Note: the PDK is modified. The flow below ran on IHP SG13G2 with a modified .lib file, in which the cells' delays, pin capacitances and power were randomly rescaled. The results are therefore not those of the original IHP SG13G2. The other PDK files (.lef, .gds, wire RC) are unchanged.

### config.mk
export PLATFORM = ihp-sg13g2
export DESIGN_NAME = busca_instrucao
export DESIGN_NICKNAME = d
export VERILOG_FILES = /design/src/rtl/busca_instrucao.sv
export SDC_FILE = /design/constraint.sdc
export NUM_CORES = 1
export LEC_CHECK = 0
export BUFFER_PORTS_ARGS = -buffer_cell sg13g2_buf_4
export CAP_MARGIN = 10
export CORE_ASPECT_RATIO = 0.7
export CORE_MARGIN = 20
export CORE_UTILIZATION = 30
export CTS_CLUSTER_SIZE = 5
export DETAILED_ROUTE_END_ITERATION = 6
export LIB_FILES = /design/modified/sg13g2_stdcell_typ_1p20V_25C.lib
export SETUP_SLACK_MARGIN = 0.05
export SYNTH_ARGS = -nofsm -noshare
export SYNTH_HDL_FRONTEND = slang
export SYNTH_SLANG_ARGS = --single-unit
### constraint.sdc
create_clock -name clock -period 2.2 [get_ports clock]
set_clock_uncertainty 0.05 [all_clocks]
set_input_delay 0.22 -clock clock [delete_from_list [all_inputs] [get_ports clock]]
set_output_delay 0.22 -clock clock [all_outputs]
set_load 0.03 [all_outputs]
### src/rtl/busca_instrucao.sv
// rtl/busca_instrucao.sv - instruction fetch stage: PC, fetch handshake, IR and field decode
module busca_instrucao #(
    parameter int LARGURA_PC     = 8,
    parameter int PC_INICIAL     = 0,
    parameter int TIMEOUT_ESPERA = 15
) (
    input  logic                  clock,
    input  logic                  reset,
    output logic                  mem_req,
    output logic [LARGURA_PC-1:0] mem_end,
    input  logic                  mem_ack,
    input  logic [7:0]            mem_dado,
    input  logic                  EscPC,
    input  logic                  Ji,
    input  logic                  Beqz,
    input  logic                  Zero,
    input  logic                  STOP,
    output logic [2:0]            opcode,
    output logic [1:0]            BitVerificacao,
    output logic [1:0]            reg_a,
    output logic [1:0]            reg_b,
    output logic [4:0]            imediato,
    output logic                  instr_valida,
    output logic [LARGURA_PC-1:0] pc,
    output logic                  parado,
    output logic                  erro_busca
);

    localparam int LARGURA_CNT = $clog2(TIMEOUT_ESPERA + 1);

    typedef enum logic [1:0] {
        OCIOSO,
        BUSCA,
        EXECUTA,
        PARADO
    } estado_t;

    estado_t                estado;
    logic [7:0]             ir;
    logic [LARGURA_CNT-1:0] cnt_espera;
    logic [LARGURA_PC-1:0]  alvo_salto;

    // Fields overlap on purpose; Controle picks the ones that apply to each opcode
    assign opcode         = ir[7:5];
    assign reg_a          = ir[4:3];
    assign reg_b          = ir[2:1];
    assign BitVerificacao = ir[1:0];
    assign imediato       = ir[4:0];
    assign alvo_salto     = LARGURA_PC'(ir[4:0]);
    assign mem_end        = pc;

    // Fetch/execute sequencer; every output is registered so reset clears them at once
    always_ff @(posedge clock or negedge reset) begin
        if (!reset) begin
            estado       <= OCIOSO;
            pc           <= LARGURA_PC'(PC_INICIAL);
            ir           <= '0;
            cnt_espera   <= '0;
            mem_req      <= 1'b0;
            instr_valida <= 1'b0;
            parado       <= 1'b0;
            erro_busca   <= 1'b0;
        end else begin
            case (estado)
                OCIOSO: begin
                    estado  <= BUSCA;
                    mem_req <= 1'b1;
                end
                BUSCA: begin
                    if (mem_ack) begin
                        ir           <= mem_dado;
                        cnt_espera   <= '0;
                        mem_req      <= 1'b0;
                        instr_valida <= 1'b1;
                        estado       <= EXECUTA;
                    end else if (cnt_espera == LARGURA_CNT'(TIMEOUT_ESPERA - 1)) begin
                        // This is the TIMEOUT_ESPERA-th unanswered cycle: give up for good
                        erro_busca <= 1'b1;
                        parado     <= 1'b1;
                        mem_req    <= 1'b0;
                        estado     <= PARADO;
                    end else begin
                        cnt_espera <= cnt_espera + LARGURA_CNT'(1);
                    end
                end
                EXECUTA: begin
                    if (STOP) begin
                        instr_valida <= 1'b0;
                        parado       <= 1'b1;
                        estado       <= PARADO;
                    end else if (EscPC) begin
                        instr_valida <= 1'b0;
                        mem_req      <= 1'b1;
                        estado       <= BUSCA;
                        if (Ji || (Beqz && Zero)) begin
                            pc <= alvo_salto;
                        end else begin
                            pc <= pc + LARGURA_PC'(1);
                        end
                    end
                end
                PARADO: begin
                    estado <= PARADO;
                end
            endcase
        end
    end

endmodule

### ihp-sg13g2_excerpts/config.mk
# Some lines of ihp-sg13g2/config.mk
# The design's config.mk overrides what is set with ?=.
export DONT_USE_CELLS += \
sg13g2_lgcp_1 \
sg13g2_sighold \
sg13g2_slgcp_1 \
sg13g2_dfrbp_2
export CORE_MARGIN ?= 17.5
export PLACE_DENSITY ?= 0.65
export MIN_ROUTING_LAYER    ?= Metal2
export MAX_ROUTING_LAYER    ?= Metal5
### ihp-sg13g2_excerpts/tech.lef
# Some lines of ihp-sg13g2/lef/sg13g2_tech.lef
LAYER Metal2
  TYPE ROUTING ;
  DIRECTION VERTICAL ;
  PITCH 0.48 ;
  WIDTH 0.20 ;
END Metal2
LAYER Metal3
  TYPE ROUTING ;
  DIRECTION HORIZONTAL ;
  PITCH 0.42 ;
  WIDTH 0.20 ;
END Metal3
LAYER Metal4
  TYPE ROUTING ;
  DIRECTION VERTICAL ;
  PITCH 0.48 ;
  WIDTH 0.20 ;
END Metal4
LAYER Metal5
  TYPE ROUTING ;
  DIRECTION HORIZONTAL ;
  PITCH 0.42 ;
  WIDTH 0.20 ;
END Metal5
# Some lines of ihp-sg13g2/lef/sg13g2_stdcell.lef
SITE CoreSite
  CLASS CORE ;
  SIZE 0.48 BY 3.78 ;
END CoreSite
### ihp-sg13g2_excerpts/setRC.tcl
# Some lines of ihp-sg13g2/setRC.tcl
# Resistance in kohm and capacitance in pF, per um of wire. Final timing uses extracted values instead.
set_layer_rc -layer Metal2 -resistance 2.53519E-03 -capacitance 1.69121E-04
set_layer_rc -layer Metal3 -resistance 1.54329E-03 -capacitance 1.82832E-04
set_layer_rc -layer Metal4 -resistance 6.31424E-04 -capacitance 1.66454E-04
set_layer_rc -layer Metal5 -resistance 6.84051E-04 -capacitance 8.57431E-05
set_wire_rc -signal -resistance 2.07259E-03 -capacitance 1.73072E-04
set_wire_rc -clock -resistance 2.48603E-03 -capacitance 1.44812E-04
### ihp-sg13g2_excerpts/modified/cells.lib
/* modified .lib (not the original values) */
/* An excerpt, not the whole library; the values are the modified ones that the flow read. It holds,
   for a selection of cell families, the type with the most total area after synthesis (run 1). It
   also covers part of the worst setup path after synthesis (run 1). Some of that path's arcs have
   their delay table, with only the index points near the path's slews and loads. Of an arc's
   conditions, only those that set its delay on the path are kept. The other tables are samples, cut
   to their first index points. Other cells, attributes and tables are omitted. */
/* /design/modified/sg13g2_stdcell_typ_1p20V_25C.lib (modified) */
library (sg13g2_stdcell_typ_1p20V_25C) {
  delay_model : table_lookup;
  capacitive_load_unit (1,pf);
  leakage_power_unit : "1pW";
  time_unit : "1ns";
  voltage_unit : "1V";
  nom_voltage : 1.2;
  power_lut_template (POWER_7x7ds1) {
    variable_1 : input_transition_time;
    variable_2 : total_output_net_capacitance;
  }
  lu_table_template (TIMING_DELAY_7x7ds1) {
    variable_1 : input_net_transition;
    variable_2 : total_output_net_capacitance;
  }
  power_lut_template (passive_POWER_7x1ds1) {
    variable_1 : input_transition_time;
  }
  cell (sg13g2_a21o_1) {
    area : 12.7008;
    pin (X) {
      direction : "output";
      function : "((A1*A2)+B1)";
      timing () {
        related_pin : "B1";
        timing_sense : positive_unate;
        timing_type : combinational;
        when : "(A1 * !A2)";
        cell_rise (TIMING_DELAY_7x7ds1) {
          index_1 ("0.0186, 0.0966, 0.174, 0.3294");
          index_2 ("0.001, 0.0234, 0.039");
          values ( \
            "0.0587122, 0.132292, 0.180324", \
            "0.0965129, 0.171825, 0.220006", \
            "0.120102, 0.198004, 0.246206", \
            "0.153017, 0.236197, 0.284331" \
          );
        }
      }
    }
    pin (A1) {
      direction : "input";
      capacitance : 0.002473;
      rise_capacitance : 0.00246608;
      fall_capacitance : 0.00247992;
    }
    pin (A2) {
      direction : "input";
      capacitance : 0.00255468;
      rise_capacitance : 0.00259476;
      fall_capacitance : 0.00251458;
    }
    pin (B1) {
      direction : "input";
      capacitance : 0.00239478;
      rise_capacitance : 0.00245332;
      fall_capacitance : 0.00233625;
    }
  }
  cell (sg13g2_a21oi_1) {
    area : 9.072;
    cell_leakage_power : 95.0159;
    pin (Y) {
      direction : "output";
      function : "!((A1*A2)+B1)";
      internal_power () {
        related_pin : "B1";
        rise_power (POWER_7x7ds1) {
          index_1 ("0.0186, 0.0966, 0.174");
          index_2 ("0.001, 0.0234");
          values ( \
            "0.00145515, 0.00174549", \
            "0.00141658, 0.00158401", \
            "0.00151651, 0.00153434" \
          );
        }
      }
    }
    pin (A1) {
      direction : "input";
      capacitance : 0.00274267;
      rise_capacitance : 0.00271719;
      fall_capacitance : 0.00276815;
    }
    pin (A2) {
      direction : "input";
      capacitance : 0.00277504;
      rise_capacitance : 0.0028172;
      fall_capacitance : 0.00273288;
    }
    pin (B1) {
      direction : "input";
      capacitance : 0.00261924;
      rise_capacitance : 0.00268341;
      fall_capacitance : 0.00255509;
    }
  }
  cell (sg13g2_and2_1) {
    area : 9.072;
    cell_leakage_power : 233.937;
    pin (X) {
      direction : "output";
      function : "(A*B)";
    }
    pin (A) {
      direction : "input";
      capacitance : 0.00300022;
      rise_capacitance : 0.00300236;
      fall_capacitance : 0.00299807;
    }
    pin (B) {
      direction : "input";
      capacitance : 0.00299262;
      rise_capacitance : 0.00305561;
      fall_capacitance : 0.00292963;
    }
  }
  cell (sg13g2_and3_1) {
    area : 12.7008;
    pin (X) {
      direction : "output";
      function : "(A*B*C)";
      timing () {
        related_pin : "A";
        timing_sense : positive_unate;
        timing_type : combinational;
        cell_rise (TIMING_DELAY_7x7ds1) {
          index_1 ("0.174, 0.3294");
          index_2 ("0.001, 0.0234");
          values ( \
            "0.237552, 0.364903", \
            "0.292665, 0.423814" \
          );
        }
      }
    }
    pin (A) {
      direction : "input";
      capacitance : 0.00299215;
      rise_capacitance : 0.00298375;
      fall_capacitance : 0.00300054;
    }
    pin (B) {
      direction : "input";
      capacitance : 0.002967;
      rise_capacitance : 0.00301671;
      fall_capacitance : 0.0029173;
    }
    pin (C) {
      direction : "input";
      capacitance : 0.00297653;
      rise_capacitance : 0.0030404;
      fall_capacitance : 0.00291265;
    }
  }
  cell (sg13g2_buf_1) {
    area : 7.2576;
    cell_leakage_power : 159.96;
    pin (X) {
      direction : "output";
      function : "A";
    }
    pin (A) {
      direction : "input";
      capacitance : 0.00228602;
      rise_capacitance : 0.00231566;
      fall_capacitance : 0.00225639;
    }
  }
  cell (sg13g2_buf_2) {
    area : 9.072;
    pin (X) {
      direction : "output";
      function : "A";
      timing () {
        related_pin : "A";
        timing_sense : positive_unate;
        timing_type : combinational;
        cell_rise (TIMING_DELAY_7x7ds1) {
          index_1 ("0.0186, 0.0966");
          index_2 ("0.001, 0.0468, 0.078");
          values ( \
            "0.0515828, 0.116106, 0.15637", \
            "0.0860277, 0.151545, 0.191765" \
          );
        }
      }
    }
    pin (A) {
      direction : "input";
      capacitance : 0.00264545;
      rise_capacitance : 0.00268963;
      fall_capacitance : 0.00260128;
    }
  }
  cell (sg13g2_dfrbpq_1) {
    area : 48.9888;
    cell_leakage_power : 556.462;
    pin (Q) {
      direction : "output";
      function : "IQ";
      timing () {
        related_pin : "CLK";
        timing_sense : non_unate;
        timing_type : rising_edge;
        cell_rise (TIMING_DELAY_7x7ds1) {
          index_1 ("0.0186, 0.0966, 0.174");
          index_2 ("0.0234, 0.039, 0.0648, 0.108");
          values ( \
            "0.197185, 0.235736, 0.2997, 0.406093", \
            "0.231135, 0.269789, 0.333435, 0.439898", \
            "0.253873, 0.292517, 0.356153, 0.462583" \
          );
        }
      }
    }
    pin (CLK) {
      direction : "input";
      capacitance : 0.00324053;
      rise_capacitance : 0.00347414;
      fall_capacitance : 0.00296797;
      internal_power () {
        rise_power (passive_POWER_7x1ds1) {
          index_1 ("0.0186, 0.0966");
          values ( \
            "0.00673855, 0.0065029" \
          );
        }
      }
    }
    pin (D) {
      direction : "input";
      capacitance : 0.00166096;
      rise_capacitance : 0.00164915;
      fall_capacitance : 0.00167277;
    }
    pin (RESET_B) {
      direction : "input";
      capacitance : 0.00595139;
      rise_capacitance : 0.00596301;
      fall_capacitance : 0.0059417;
    }
    ff (IQ,IQN) {
      clear : "RESET_B'";
      clocked_on : "CLK";
      next_state : "D";
    }
  }
  cell (sg13g2_inv_1) {
    area : 5.4432;
    cell_leakage_power : 76.2339;
    pin (Y) {
      direction : "output";
      function : "!(A)";
      timing () {
        related_pin : "A";
        timing_sense : negative_unate;
        timing_type : combinational;
        cell_rise (TIMING_DELAY_7x7ds1) {
          index_1 ("0.0186, 0.0966");
          index_2 ("0.001, 0.0234, 0.039");
          values ( \
            "0.0320809, 0.132439, 0.199894", \
            "0.0621401, 0.198711, 0.268854" \
          );
        }
      }
    }
    pin (A) {
      direction : "input";
      capacitance : 0.0026954;
      rise_capacitance : 0.00274405;
      fall_capacitance : 0.00264677;
    }
  }
  cell (sg13g2_mux2_1) {
    area : 18.144;
    cell_leakage_power : 379.362;
    pin (X) {
      direction : "output";
      function : "(!S*A0)+(S*A1)";
      timing () {
        related_pin : "A0";
        timing_sense : positive_unate;
        timing_type : combinational;
        cell_rise (TIMING_DELAY_7x7ds1) {
          index_1 ("0.0186, 0.0966");
          index_2 ("0.001, 0.0234");
          values ( \
            "0.12131, 0.229746", \
            "0.17584, 0.284787" \
          );
        }
      }
      internal_power () {
        related_pin : "S";
        rise_power (POWER_7x7ds1) {
          index_1 ("0.0186, 0.0966");
          index_2 ("0.001, 0.0234, 0.039");
          values ( \
            "0.00580913, 0.00605272, 0.00607032", \
            "0.00575068, 0.00598191, 0.00601928" \
          );
        }
      }
    }
    pin (A0) {
      direction : "input";
      capacitance : 0.00347569;
      rise_capacitance : 0.00352876;
      fall_capacitance : 0.0034226;
    }
    pin (A1) {
      direction : "input";
      capacitance : 0.00360576;
      rise_capacitance : 0.00365862;
      fall_capacitance : 0.0035529;
    }
    pin (S) {
      direction : "input";
      capacitance : 0.00631289;
      rise_capacitance : 0.00637074;
      fall_capacitance : 0.00625504;
    }
  }
  cell (sg13g2_nand2b_1) {
    area : 9.072;
    cell_leakage_power : 158.2;
    pin (Y) {
      direction : "output";
      function : "!(!A_N*B)";
    }
    pin (A_N) {
      direction : "input";
      capacitance : 0.00304936;
      rise_capacitance : 0.00309006;
      fall_capacitance : 0.00300867;
    }
    pin (B) {
      direction : "input";
      capacitance : 0.0041145;
      rise_capacitance : 0.00427545;
      fall_capacitance : 0.00395357;
    }
  }
  cell (sg13g2_nand4_1) {
    area : 10.8864;
    pin (Y) {
      direction : "output";
      function : "!(A*B*C*D)";
      timing () {
        related_pin : "D";
        timing_sense : negative_unate;
        timing_type : combinational;
        cell_fall (TIMING_DELAY_7x7ds1) {
          index_1 ("0.0186, 0.0966");
          index_2 ("0.001, 0.0234");
          values ( \
            "0.0713424, 0.224365", \
            "0.0935628, 0.249387" \
          );
        }
      }
    }
    pin (A) {
      direction : "input";
      capacitance : 0.0039046;
      rise_capacitance : 0.00394736;
      fall_capacitance : 0.00386183;
    }
    pin (B) {
      direction : "input";
      capacitance : 0.00409406;
      rise_capacitance : 0.00422549;
      fall_capacitance : 0.00396262;
    }
    pin (C) {
      direction : "input";
      capacitance : 0.00411954;
      rise_capacitance : 0.00426825;
      fall_capacitance : 0.00397082;
    }
    pin (D) {
      direction : "input";
      capacitance : 0.0040791;
      rise_capacitance : 0.00424493;
      fall_capacitance : 0.00391329;
    }
  }
  cell (sg13g2_nor2b_2) {
    area : 12.7008;
    cell_leakage_power : 317.595;
    pin (Y) {
      direction : "output";
      function : "!(A+!B_N)";
    }
    pin (A) {
      direction : "input";
      capacitance : 0.00788359;
      rise_capacitance : 0.00810089;
      fall_capacitance : 0.00766631;
    }
    pin (B_N) {
      direction : "input";
      capacitance : 0.00372585;
      rise_capacitance : 0.00378778;
      fall_capacitance : 0.00366393;
    }
  }
  cell (sg13g2_nor4_1) {
    area : 10.8864;
    pin (Y) {
      direction : "output";
      function : "!(A+B+C+D)";
      timing () {
        related_pin : "B";
        timing_sense : negative_unate;
        timing_type : combinational;
        cell_rise (TIMING_DELAY_7x7ds1) {
          index_1 ("0.0966, 0.174");
          index_2 ("0.001, 0.0234");
          values ( \
            "0.19453, 0.577873", \
            "0.218497, 0.607909" \
          );
        }
      }
    }
    pin (A) {
      direction : "input";
      capacitance : 0.00415158;
      rise_capacitance : 0.00410384;
      fall_capacitance : 0.00419932;
    }
    pin (B) {
      direction : "input";
      capacitance : 0.00417417;
      rise_capacitance : 0.00416148;
      fall_capacitance : 0.00418685;
    }
    pin (C) {
      direction : "input";
      capacitance : 0.00413154;
      rise_capacitance : 0.00415078;
      fall_capacitance : 0.00411229;
    }
    pin (D) {
      direction : "input";
      capacitance : 0.0039373;
      rise_capacitance : 0.004065;
      fall_capacitance : 0.00380961;
    }
  }
  cell (sg13g2_o21ai_1) {
    area : 9.072;
    cell_leakage_power : 141.837;
    pin (Y) {
      direction : "output";
      function : "!((A1+A2)*B1)";
      timing () {
        related_pin : "A1";
        timing_sense : negative_unate;
        timing_type : combinational;
        cell_rise (TIMING_DELAY_7x7ds1) {
          index_1 ("0.0186, 0.0966");
          index_2 ("0.001, 0.0234, 0.039");
          values ( \
            "0.102936, 0.344386, 0.509715", \
            "0.146836, 0.394289, 0.560055" \
          );
        }
      }
    }
    pin (A1) {
      direction : "input";
      capacitance : 0.00357384;
      rise_capacitance : 0.00367203;
      fall_capacitance : 0.00347566;
    }
    pin (A2) {
      direction : "input";
      capacitance : 0.00354104;
      rise_capacitance : 0.00373919;
      fall_capacitance : 0.00334288;
    }
    pin (B1) {
      direction : "input";
      capacitance : 0.00340221;
      rise_capacitance : 0.0034976;
      fall_capacitance : 0.00330682;
    }
  }
  cell (sg13g2_or2_1) {
    area : 9.072;
    cell_leakage_power : 150.512;
    pin (X) {
      direction : "output";
      function : "(A+B)";
      timing () {
        related_pin : "A";
        timing_sense : positive_unate;
        timing_type : combinational;
        cell_rise (TIMING_DELAY_7x7ds1) {
          index_1 ("0.0186, 0.0966, 0.174");
          index_2 ("0.001, 0.0234, 0.039");
          values ( \
            "0.0732767, 0.159043, 0.215506", \
            "0.12159, 0.208036, 0.264568", \
            "0.152746, 0.240323, 0.296802" \
          );
        }
      }
    }
    pin (A) {
      direction : "input";
      capacitance : 0.00333281;
      rise_capacitance : 0.00332006;
      fall_capacitance : 0.00334556;
    }
    pin (B) {
      direction : "input";
      capacitance : 0.00310111;
      rise_capacitance : 0.0031711;
      fall_capacitance : 0.00303111;
    }
  }
  cell (sg13g2_xnor2_1) {
    area : 14.5152;
    cell_leakage_power : 303.837;
    pin (Y) {
      direction : "output";
      function : "!(A^B)";
      timing () {
        related_pin : "A";
        timing_sense : non_unate;
        timing_type : combinational;
        cell_rise (TIMING_DELAY_7x7ds1) {
          index_1 ("0.0186, 0.0966");
          index_2 ("0.001, 0.0234, 0.039");
          values ( \
            "0.0592917, 0.203192, 0.301218", \
            "0.0893122, 0.238255, 0.336678" \
          );
        }
      }
    }
    pin (A) {
      direction : "input";
      capacitance : 0.00579044;
      rise_capacitance : 0.00582463;
      fall_capacitance : 0.00575626;
    }
    pin (B) {
      direction : "input";
      capacitance : 0.00524096;
      rise_capacitance : 0.0052629;
      fall_capacitance : 0.00521902;
    }
  }
}
# results with the modified .lib
## Word level (Yosys, flattened, before mapping)

Cells that the tools add are included.

- Register bits: 26
- Input bits: 16

- $add $sub $neg: 2
- Equality and inequality tests: 13
- Multiplexer cells: 21
- Bitwise gates (word level): 2
- Reductions and logical operators: 13

Operator list:

| kind | number |
|---|---|
| $ne A2 B2 Y1 const B | 7 |
| $mux W1 | 10 |
| $reduce_and A3 Y1 | 3 |
| $add A8 B1 Y8 const B | 1 |
| $mux W2 | 4 |
| $mux W4 | 2 |
| $mux W8 | 1 |
| $pmux W2 S4 | 1 |
| $reduce_and A4 Y1 | 2 |
| $ne A3 B3 Y1 const B | 2 |
| $reduce_and A2 Y1 | 3 |
| $add A4 B1 Y4 const B | 1 |
| $eq A2 B2 Y1 const B | 2 |
| $eq A4 B4 Y1 const B | 1 |
| $pmux W1 S2 | 2 |
| $pmux W1 S3 | 1 |
| $reduce_bool A3 Y1 | 1 |
| $eq A2 B1 Y1 const B | 1 |
| $logic_not A2 Y1 | 1 |
| $not A1 Y1 | 2 |
| $reduce_bool A2 Y1 | 1 |
| $logic_and A1 B1 Y1 | 1 |
| $logic_or A1 B1 Y1 | 1 |

## Longest topological paths before layout

Gate-level depths: netlist (run 1).

- Depth in word-level cells: 4
- Depth in mapped cells: 5

## Least setup slack after synthesis (run 1)

Ideal clock, no wire load.

- Path kind: flip-flop to flip-flop
- Start point: register pc[0] (netlist: mem_end[0])
- End point: register pc[6] (netlist: mem_end[6])
- Library setup time: 0.106 ns
- Arrival: 1.096 ns
- Data required time: 2.044 ns
- Slack: 0.948 ns
- Cell stages (with the launch flop): 6
- Buffers on the path: 1
- Period minus slack after synthesis: 1.252 ns
- Path through: dfrbpq_1 and3_1 buf_2 nand4_1 nor4_1 a21o_1

- Word-level cells in the longest chain between the ends: 2

RTL lines:

| item | line | text |
|---|---|---|
| from (decl) | 24 | `output logic [LARGURA_PC-1:0] pc,` |
| from (signal assigned) | 56 | `pc <= LARGURA_PC'(PC_INICIAL);` |
| from (signal assigned) | 96 | `pc <= alvo_salto;` |
| from (signal assigned) | 98 | `pc <= pc + LARGURA_PC'(1);` |
| $add A8 B1 Y8 | 98 |  |
| $mux W8 | 95 | `if (Ji \|\| (Beqz && Zero)) begin` |

No other way between the ends.
A chain may end at the register's enable or synchronous reset.

## Final worst setup path (run 1)

- Start point: register estado[1]
- End point: register pc[0] (netlist: mem_end[0])

- Word-level cells in the longest chain between the ends: 2

RTL lines:

| item | line | text |
|---|---|---|
| from (decl) | 38 | `estado_t estado;` |
| from (signal assigned) | 55 | `estado <= OCIOSO;` |
| from (signal assigned) | 66 | `estado <= BUSCA;` |
| from (signal assigned) | 75 | `estado <= EXECUTA;` |
| $eq A2 B2 Y1 | 64 | `case (estado)` |
| $reduce_and A3 Y1 (no line) | n/a |  |

No other way between the ends.

## Cells and area after synthesis (run 1), for the excerpt's cell types

Cells by type:

| library cell | number | area of all instances (um2) |
|---|---|---|
| dfrbpq_1 | 26 | 1273.7 |
| mux2_1 | 9 | 163.3 |
| a21oi_1 | 16 | 145.2 |
| o21ai_1 | 16 | 145.2 |
| buf_1 | 16 | 116.1 |
| a21o_1 | 6 | 76.2 |
| nand2b_1 | 6 | 54.4 |
| nor2b_2 | 3 | 38.1 |
| nand4_1 | 3 | 32.7 |
| and2_1 | 3 | 27.2 |
| and3_1 | 2 | 25.4 |
| nor4_1 | 2 | 21.8 |
| inv_1 | 3 | 16.3 |
| xnor2_1 | 1 | 14.5 |
| buf_2 | 1 | 9.1 |
| or2_1 | 1 | 9.1 |
| types not in the excerpt (7) | 21 | 181.4 |
| all cells | 135 | 2349.6 |

## Cell delays on the worst setup path before layout (run 1)

Ideal clock, no wire load.

- Path kind: flip-flop to flip-flop
- Launch clock arrival: 0.0000 ns

Arcs:

| library cell | arc | transitions | slew at the input (ns) | load capacitance (pF) | arc delay (ns) |
|---|---|---|---|---|---|
| dfrbpq_1 | CLK->Q | rise->rise | 0.0000 | 0.0501 | 0.2552 |
| and3_1 | A->X | rise->rise | 0.1871 | 0.0027 | 0.2518 |
| buf_2 | A->X | rise->rise | 0.0586 | 0.0339 | 0.1159 |
| nand4_1 | D->Y | rise->fall | 0.0732 | 0.0067 | 0.1261 |
| nor4_1 | B->Y | fall->rise | 0.1173 | 0.0024 | 0.2259 |
| a21o_1 | B1->X | rise->rise | 0.1708 | 0.0016 | 0.1214 |

- Arrival: 1.0964 ns
- Data required time: 2.0440 ns
- Slack: 0.9476 ns

# results with the modified .lib
==> results of run 1 <==
[metal layers]
metal	GRT usage, %	up-vias	wire length (um)
Metal1	-	573	-
Metal2	12.4	510	3000
Metal3	6.66	23	2210
Metal4	0	0	80
Metal5	0	-	0
[worst register-to-register path, stage delays in order (launching register included)]
cell,delay (ns)
dfrbpq_1,0.24
nor2b_2,0.26
nor2b_2,0.33
o21ai_1,0.15
o21ai_1,0.17
[through the flow]
stage / util, % / worst slack (ns) / total power [mW] / hold slack [ns]
detailed placement: 41.6 / 0.912 / 0.879 / 0.237
global route: 43.0 / 0.759 / 1.13 / 0.159
CTS: 43.0 / 0.901 / 1.08 / 0.165
global placement: 41.6 / 0.966 / 0.870 / 0.238
floorplan: - / 0.948 / 0.709 / 0.249
finish: 43.0 / 0.889 / 1.06 / 0.170
[kinds of logic after synthesis]
family | Yosys count | synth area share, %
xor gates and xnor gates | 1 | 0.618
DFF | 26 | 54.2
muxes | 9 | 6.95
AOI/OAI and AO/OA | 40 | 16.5
buffers and inverters | 20 | 6.02
and+or+nand+nor | 39 | 15.7
[synth_stat cells]
| cell | count |
|---|---|
| dfrbpq_1 | 26 |
| a21oi_1 | 16 |
| buf_1 | 16 |
| o21ai_1 | 16 |
| mux2_1 | 9 |
| a21o_1 | 6 |
| nand2_1 | 6 |
| nand2b_1 | 6 |
| nor2_1 | 5 |
| nand3_1 | 4 |
| and2_1 | 3 |
| inv_1 | 3 |
| nand4_1 | 3 |
| nor2b_2 | 3 |
| a22oi_1 | 2 |
| and3_1 | 2 |
| nor2b_1 | 2 |
| nor4_1 | 2 |
| and4_1 | 1 |
| buf_2 | 1 |
| nand2_2 | 1 |
| or2_1 | 1 |
| xnor2_1 | 1 |
[placed cells by master (no fill, tap or decap)]
master / count
buf_4: 56
dfrbpq_1: 26
a21oi_1: 16
o21ai_1: 16
mux2_1: 9
buf_1: 7
nand2b_1: 6
a21o_1: 6
nand2_1: 6
nor2_1: 5
nand3_1: 4
nor2b_2: 3
nand4_1: 3
and2_1: 3
inv_1: 3
and3_1: 2
nor2b_1: 2
a22oi_1: 2
nor4_1: 2
nand2_2: 1
and4_1: 1
xnor2_1: 1
or2_1: 1
[flip-flops by register name (all words and copies together) (netlist names)]
| signal | cells |
|---|---|
| ir | 8 |
| mem_end | 8 |
| cnt_espera | 4 |
| estado | 2 |
| erro_busca | 1 |
| instr_valida | 1 |
| mem_req | 1 |
| parado | 1 |
[final timing paths]
path,end,depth (start not counted)
worst min register to register,parado$_DFFE_PN0P_,2
worst min-delay path,ir[5]$_DFFE_PN0P_,1
worst max-delay path,mem_end[0]$_DFFE_PN0P_,4
min in group clock,estado[0]$_DFFE_PN0P_,2
worst max register to register,mem_end[0]$_DFFE_PN0P_,4
max in group asynchronous,mem_end[3]$_DFFE_PN0P_,3
[cell type report]
class | instances | area, um2 | share of cell area [%]
multi-input combinational | 89 | 934 | 30.3
clock buffer | 7 | 102 | 3.29
sequential | 26 | 1270 | 41.2
timing repair buffer | 56 | 762 | 24.7
inverter | 3 | 16.3 | 0.529
[power by group through the flow]
stage | Sequential [mW] | Combinational [mW] | Clock (mW)
final | 0.535 | 0.331 | 0.199
after global routing | 0.547 | 0.357 | 0.224
after CTS | 0.538 | 0.338 | 0.206
after detailed placement | 0.541 | 0.338 | 0
after global placement | 0.537 | 0.333 | 0
after floorplan | 0.588 | 0.121 | 0
==> results.yml, run 1 <==
global_route:
  grt_pass1_wl_um: 8290
  overflow: 0
  grt_start_max_net_pins: 9
  grt_usage_pct: 4.56
  grt_pass1_vias: 1159
  antenna_found_initial: 0
synth:
  syn_inst: 135
  postSynthAreaPerCell_um2: 17.4
  yosysWarnings: 1
  synth.distinct_cells: 23
  ys_top_cells_by_area: "dfrbpq_1 (54%), mux2_1 (7.0%), a21oi_1 (6.2%)"
  syn_area_mm2: 0.00235
  synth-seq-cells: 26
  ys_seq_area_share_pct: 54.2
  synth_area_leader_cell: "dfrbpq_1"
  yosysTopAreaCellShare_pct: 54.2
  synth_nets: 151
floorplan:
  num_rows: 18
  die_w_um: 146
  die_h_um: 114
  dieArea_mm2: 0.0166
  start_util_pct: 32.7
  nWellTaps: 0
  ios: 50
  design.core.area_mm2: 0.00719
timing:
  fmax_mhz: 763
  finalCritPeriodShare_pct: 59.6
  drv_fanout: 0
  tns_ns: 0
  tightestPinTransition_ns: 0.326
  final_hold_viol_count: 0
  slew_viol_final: 0
  setup_viol: 0
  slew_headroom_pct: 87.0
  fin_crit_ns: 1.31
  rsz0062_at_grt: "false"
finish:
  layout-area-overhead-vs-synth_pct: 31.4
  drive_gt1_share_pct: 33.1
  layout.nets: 197
  design_area_mm2: 0.00309
  fill_cells: 437
  antennaDiodeCount: 0
  layout.cells.non_filler: 181
worst_setup_path:
  slowest_delay_ns: 0.33
  cp-end-kind: "register"
  cp_cell_sequence: "nor2b_2 > nor2b_2 > o21ai_1 > o21ai_1"
  criticalPathCategory: "register to register"
  reg2reg_slack_ns: 0.89
  critPathBufInv: 0
  critPathMaxFanout: 8
  path_delay_family: "simple AND/OR/NAND/NOR gates"
  crit_slowest_cell: "nor2b_2"
  worst_ep_arrival_time_ns: 1.31
  cp-start-kind: "register"
  worst_r2r_startpoint: "estado[1]$_DFFE_PN0P_"
  crit_start: "estado[1]$_DFFE_PN0P_"
  cp_data_required_time_ns: 2.20
power:
  combPwrFrac_pct: 31.0
  power_frac_clock_pct: 18.7
  switching_share_pct: 36.2
  ir_worst_vdd_v: 0.00231
  p_leak_nw: 341
  powerDensity_mw_per_mm2: 345
  internal_power_mw: 0.679
  seqPwrFrac_pct: 50.2
  p_sw_mw: 0.386
place:
  dpl.hpwl_um: 4250
  post_dp_cell_area_mm2: 0.00299
  io_buffer_count: 49
  dp_cells: 174
  gp_congestion: 0.532
drt:
  antenna_left: 0
  drc: 0
  wire_per_inst_um: 29.2
  vias: 1106
  via_per_inst: 6.11
  wl_um: 5290
  drtIter0Drc: 69
  drt_pass1_iterations: 4
min_path:
  hp-class: "input pin to asynchronous set/reset pin"
cts:
  cts_sinks: 26
  clock_latency_ns: 0.18
  postCtsHoldBufs: 0
  cts_tree: "done"
  cts_resized: 0
  clk_root_buffer_cell: "buf_4"
  clk_path_buf_depth: 2
  htreeDepth: 2
  numCtsBuffers: 5
  cts_setup_buffers: 0
  clk_pin_slew_ns: 0.05
flow_run:
  drv_cap: 0
status:
  status: "complete, no violations"
No activity file was read; power rests on OpenSTA's default activity.
==> inputs of run 2 (changes only) <==
Clock period 2.2 ns to 1.1 ns, I/O delays scaled along.
# results with the modified .lib
==> results.yml, run 2 (synthesis results as in run 1) <==
status:
  status: "complete, no violations"
place:
  dpl.hpwl_um: 4470
  pre_cts_slack_ns: -0.0516
  io_buffer_count: 49
  gp_congestion: 0.523
drt:
  wl_um: 5470
  drt_pass1_iterations: 4
  vias: 1199
  via_per_inst: 5.85
  antenna_left: 0
  wire_per_inst_um: 26.7
  wl_metal2_um: 3080
  wl_metal4_um: 68
  drtIter0Drc: 47
  drc: 0
  wl_metal3_um: 2330
worst_setup_path:
  critPathBufInv: 2
  criticalPathCategory: "register to register"
  cp-end-kind: "register"
  slowest_delay_ns: 0.21
  worst_ep_arrival_time_ns: 1.09
  cp-start-kind: "register"
  path_delay_family: "compound AO/OA/AOI/OAI gates"
  crit_slowest_cell: "and3_1"
  cp_cell_sequence: "and3_1 > buf_1 > buf_8 > a21oi_2 > o21ai_1 > o21ai_1"
  cp_common_cell: "o21ai_1"
  critPathMaxFanout: 7
  cp_data_required_time_ns: 1.12
global_route:
  overflow: 0
  grt_start_max_net_pins: 9
  antenna_found_initial: 0
  grt_pass1_vias: 1222
  grt_usage_pct: 4.59
  grt_pass1_wl_um: 8380
timing:
  slew_viol_final: 0
  fmax_mhz: 935
  slew_headroom_pct: 89.9
  final_hold_viol_count: 0
  tightestPinTransition_ns: 0.254
  rsz0062_at_grt: "true"
  finalCritPeriodShare_pct: 97.3
  fin_crit_ns: 1.07
  setup_viol: 0
  layout_setup_ws_ns: 0.0301
  drv_fanout: 0
power:
  ir_worst_vdd_v: 0.00633
  p_leak_nw: 329
  powerDensity_mw_per_mm2: 647
  total_power_mw: 2.17
finish:
  final_cell_mix: "buf_4 (57), buf_1 (22), dfrbpq_1 (18)"
  fill_cells: 415
  layout.nets: 220
  final_common_cell: "buf_4"
  antennaDiodeCount: 0
  drive_gt1_share_pct: 40.5
  layout-area-overhead-vs-synth_pct: 42.7
cts:
  numCtsBuffers: 5
  clk_pin_slew_ns: 0.05
  cts_sinks: 26
  cts_tree: "done"
  clk_root_buffer_cell: "buf_4"
  clock_latency_ns: 0.18
  htreeDepth: 2
  clk_path_buf_depth: 2
  postCtsHoldBufs: 0
floorplan:
  dieArea_mm2: 0.0166
  die_w_um: 146
  num_rows: 18
  die_h_um: 114
  design.core.area_mm2: 0.00719
  ios: 50
  start_util_pct: 32.7
  nWellTaps: 0
flow_run:
  drv_cap: 0
min_path:
  hp-class: "input pin to asynchronous set/reset pin"
[run 2: repair_timing]
item | CTS | global route
setup buffers | 5 | 2
setup endpoints to repair | 7 | 17
resized for setup | 3 | 12
gates cloned | 0 | 0
pin swaps | 3 | 10
[run 2: area by class of cell]
type	count	area, um2	area share, %
flip-flops and latches	26	1290	38.4
inverters	3	16.3	0.487
clock buffers	8	109	3.25
repair buffers	79	965	28.8
multi-input cells	89	974	29.1
[run 2: through the flow]
step	area, um2	util [%]	setup TNS (ns)	hold slack, ns	cells
floorplan	2360	-	-0.0129	0.143	135
global placement	3120	43.5	0	0.227	190
detailed placement	3120	43.5	-0.0697	0.241	190
CTS	3280	45.6	0	0.0674	203
global route	3350	46.7	-0.0754	0.0614	205
finish	3350	46.7	0	0.0717	205
[run 2: power breakdown]
| group | switching, mW | total, mW | internal [mW] |
|---|---|---|---|
| sequential | 0.129 | 1.06 | 0.928 |
| clock | 0.223 | 0.407 | 0.183 |
| combinational | 0.434 | 0.706 | 0.272 |
| total | 0.787 | 2.17 | 1.38 |
[run 2: path summary, 6_finish.rpt]
| path | slack, ns | depth (start not counted) | startpoint | end |
|---|---|---|---|---|
| hold reg to reg | 0.25 | 2 | parado$_DFFE_PN0P_ | parado$_DFFE_PN0P_ |
| setup reg to reg | 0.03 | 6 | mem_end[1]$_DFFE_PN0P_ | mem_end[7]$_DFFE_PN0P_ |
| min in group clock | 0.09 | 2 | mem_ack | estado[0]$_DFFE_PN0P_ |
| setup / recovery | 0.03 | 6 | mem_end[1]$_DFFE_PN0P_ | mem_end[7]$_DFFE_PN0P_ |
| hold / removal | 0.07 | 1 | reset | erro_busca$_DFFE_PN0P_ |
| max in group asynchronous | 0.62 | 2 | reset | mem_end[6]$_DFFE_PN0P_ |
[run 2: layer usage]
metal / track usage [%] / vias to the layer above / share of wire (%)
Metal4: 0 / 0 / 1.2
Metal3: 6.96 / 9 / 42
Metal2: 12.2 / 571 / 56
Metal1: - / 619 / -
Metal5: 0 / - / 0
==> inputs of run 3 (changes only) <==
==> constraint.sdc (replaced) <==
create_clock -name clock -period 1.1 [get_ports clock]
set_clock_uncertainty 0.05 [all_clocks]
set_input_delay 0.055 -clock clock [delete_from_list [all_inputs] [get_ports clock]]
set_output_delay 0.055 -clock clock [all_outputs]
set_load 0.03 [all_outputs]
# results with the modified .lib
==> results.yml, run 3 (synthesis results as in run 1) <==
status:
  status: "complete, no violations"
worst_setup_path:
  reg2reg_to: "mem_end[7]$_DFFE_PN0P_"
  cp-start-kind: "register"
  worst_r2r_startpoint: "estado[1]$_DFFE_PN0P_"
  worstSetupEndpoint: "mem_end[7]$_DFFE_PN0P_"
  worst_ep_arrival_time_ns: 1.11
  cp_data_required_time_ns: 1.11
  crit_start: "estado[1]$_DFFE_PN0P_"
  critPathMaxFanout: 4
  criticalPathCategory: "register to register"
  cp-end-kind: "register"
  reg2reg_depth: 5
  reg2reg_slack_ns: 0.006
global_route:
  antenna_found_initial: 0
  grt_pass1_wl_um: 8480
  overflow: 0
  grt_usage_pct: 4.64
  grt_start_max_net_pins: 9
  grt_pass1_vias: 1264
timing:
  fmax_mhz: 914
  drv_fanout: 0
  setup_viol: 0
  slew_viol_final: 0
  final_hold_viol_count: 0
  rsz0062_at_grt: "true"
  slew_headroom_pct: 90.2
  fin_crit_ns: 1.09
  tightestPinTransition_ns: 0.245
  tns_ns: 0
  finalCritPeriodShare_pct: 99.4
drt:
  drt_pass1_iterations: 4
  drtIter0Drc: 49
  wire_per_inst_um: 26.7
  via_per_inst: 5.58
  antenna_left: 0
  drc: 0
  wl_um: 5540
  vias: 1161
floorplan:
  ios: 50
  die_w_um: 146
  dieArea_mm2: 0.0166
  num_rows: 18
  die_h_um: 114
  start_util_pct: 32.7
  nWellTaps: 0
  design.core.area_mm2: 0.00719
min_path:
  hp-class: "input pin to asynchronous set/reset pin"
place:
  gp_congestion: 0.523
  post_dp_cell_area_mm2: 0.00312
  dp_cells: 190
  io_buffer_count: 49
  dpl.hpwl_um: 4500
power:
  total_power_mw: 2.17
  ir_worst_vdd_v: 0.00371
  p_leak_nw: 325
  powerDensity_mw_per_mm2: 645
cts:
  clock_latency_ns: 0.18
  cts_tree: "done"
  clk_pin_slew_ns: 0.05
  cts_sinks: 26
  clk_path_buf_depth: 2
  numCtsBuffers: 5
  postCtsHoldBufs: 0
  htreeDepth: 2
  clk_root_buffer_cell: "buf_4"
finish:
  layout.nets: 223
  design_area_mm2: 0.00336
  final_common_cell: "buf_4"
  drive_gt1_share_pct: 38.9
  layout-area-overhead-vs-synth_pct: 43.1
  layout.cells.non_filler: 208
  final_cell_mix: "buf_4 (58), buf_1 (27), dfrbpq_1 (20)"
  antennaDiodeCount: 0
flow_run:
  drv_cap: 0
[run 3: cell types whose count changed in the layout (fill, tap and decap cells not counted), sizes merged]
cell / delta
buf: +3
[run 3: per-layer routing]
metal   GRT usage [%]  vias up  wire length [um]
Metal5              0        -                 0
Metal4              0        0                44
Metal3           6.85        6              2280
Metal2           12.6      528              3220
Metal1              -      627                 -
[run 3: repair_timing]
| item | in CTS | in global routing |
|---|---|---|
| gates resized for setup | 5 | 9 |
| setup endpoints to repair | 14 | 14 |
| setup buffers | 5 | 5 |
| pin swaps | 4 | 10 |
[run 3: worst min-delay path by stage]
stage	end	startpoint	depth (start not counted)
finish	erro_busca$_DFFE_PN0P_	reset	1
CTS	erro_busca$_DFFE_PN0P_	reset	1
floorplan	cnt_espera[0]$_DFFE_PN0P_	reset	0
detailed placement	erro_busca$_DFFE_PN0P_	reset	1
global route	erro_busca$_DFFE_PN0P_	reset	1
global placement	cnt_espera[2]$_DFFE_PN0P_	reset	1
[run 3: area by class of cell]
| type | instances | area (um2) |
|---|---|---|
| inverter | 3 | 16.3 |
| multi-input combinational | 89 | 978 |
| clock buffer | 8 | 109 |
| sequential | 26 | 1280 |
| fill | 432 | 3820 |
| timing repair buffer | 82 | 974 |
[run 3: per-stage QoR]
| step | worst slack, ns | util, % | hold slack [ns] |
|---|---|---|---|
| final | 0.00624 | 46.8 | 0.0116 |
| after global routing | -0.0350 | 46.8 | 0.00385 |
| after detailed placement | -0.0156 | 43.4 | 0.204 |
| after CTS | 0.0168 | 45.9 | 0.00797 |
| after global placement | 0.0122 | 43.4 | 0.199 |
| after floorplan | -0.00990 | - | 0.0881 |
[run 3: report_power, final]
part	internal, mW	switching [mW]
logic	0.270	0.432
registers	0.925	0.127
clock network	0.183	0.229
total	1.38	0.788
[run 3: worst max-delay path, cell delays in order (launching register included)]
cell and delay (ns):
dfrbpq_2 0.18, nor2b_2 0.18, nor2b_2 0.22, buf_2 0.11, nand4_1 0.08, o21ai_1 0.16
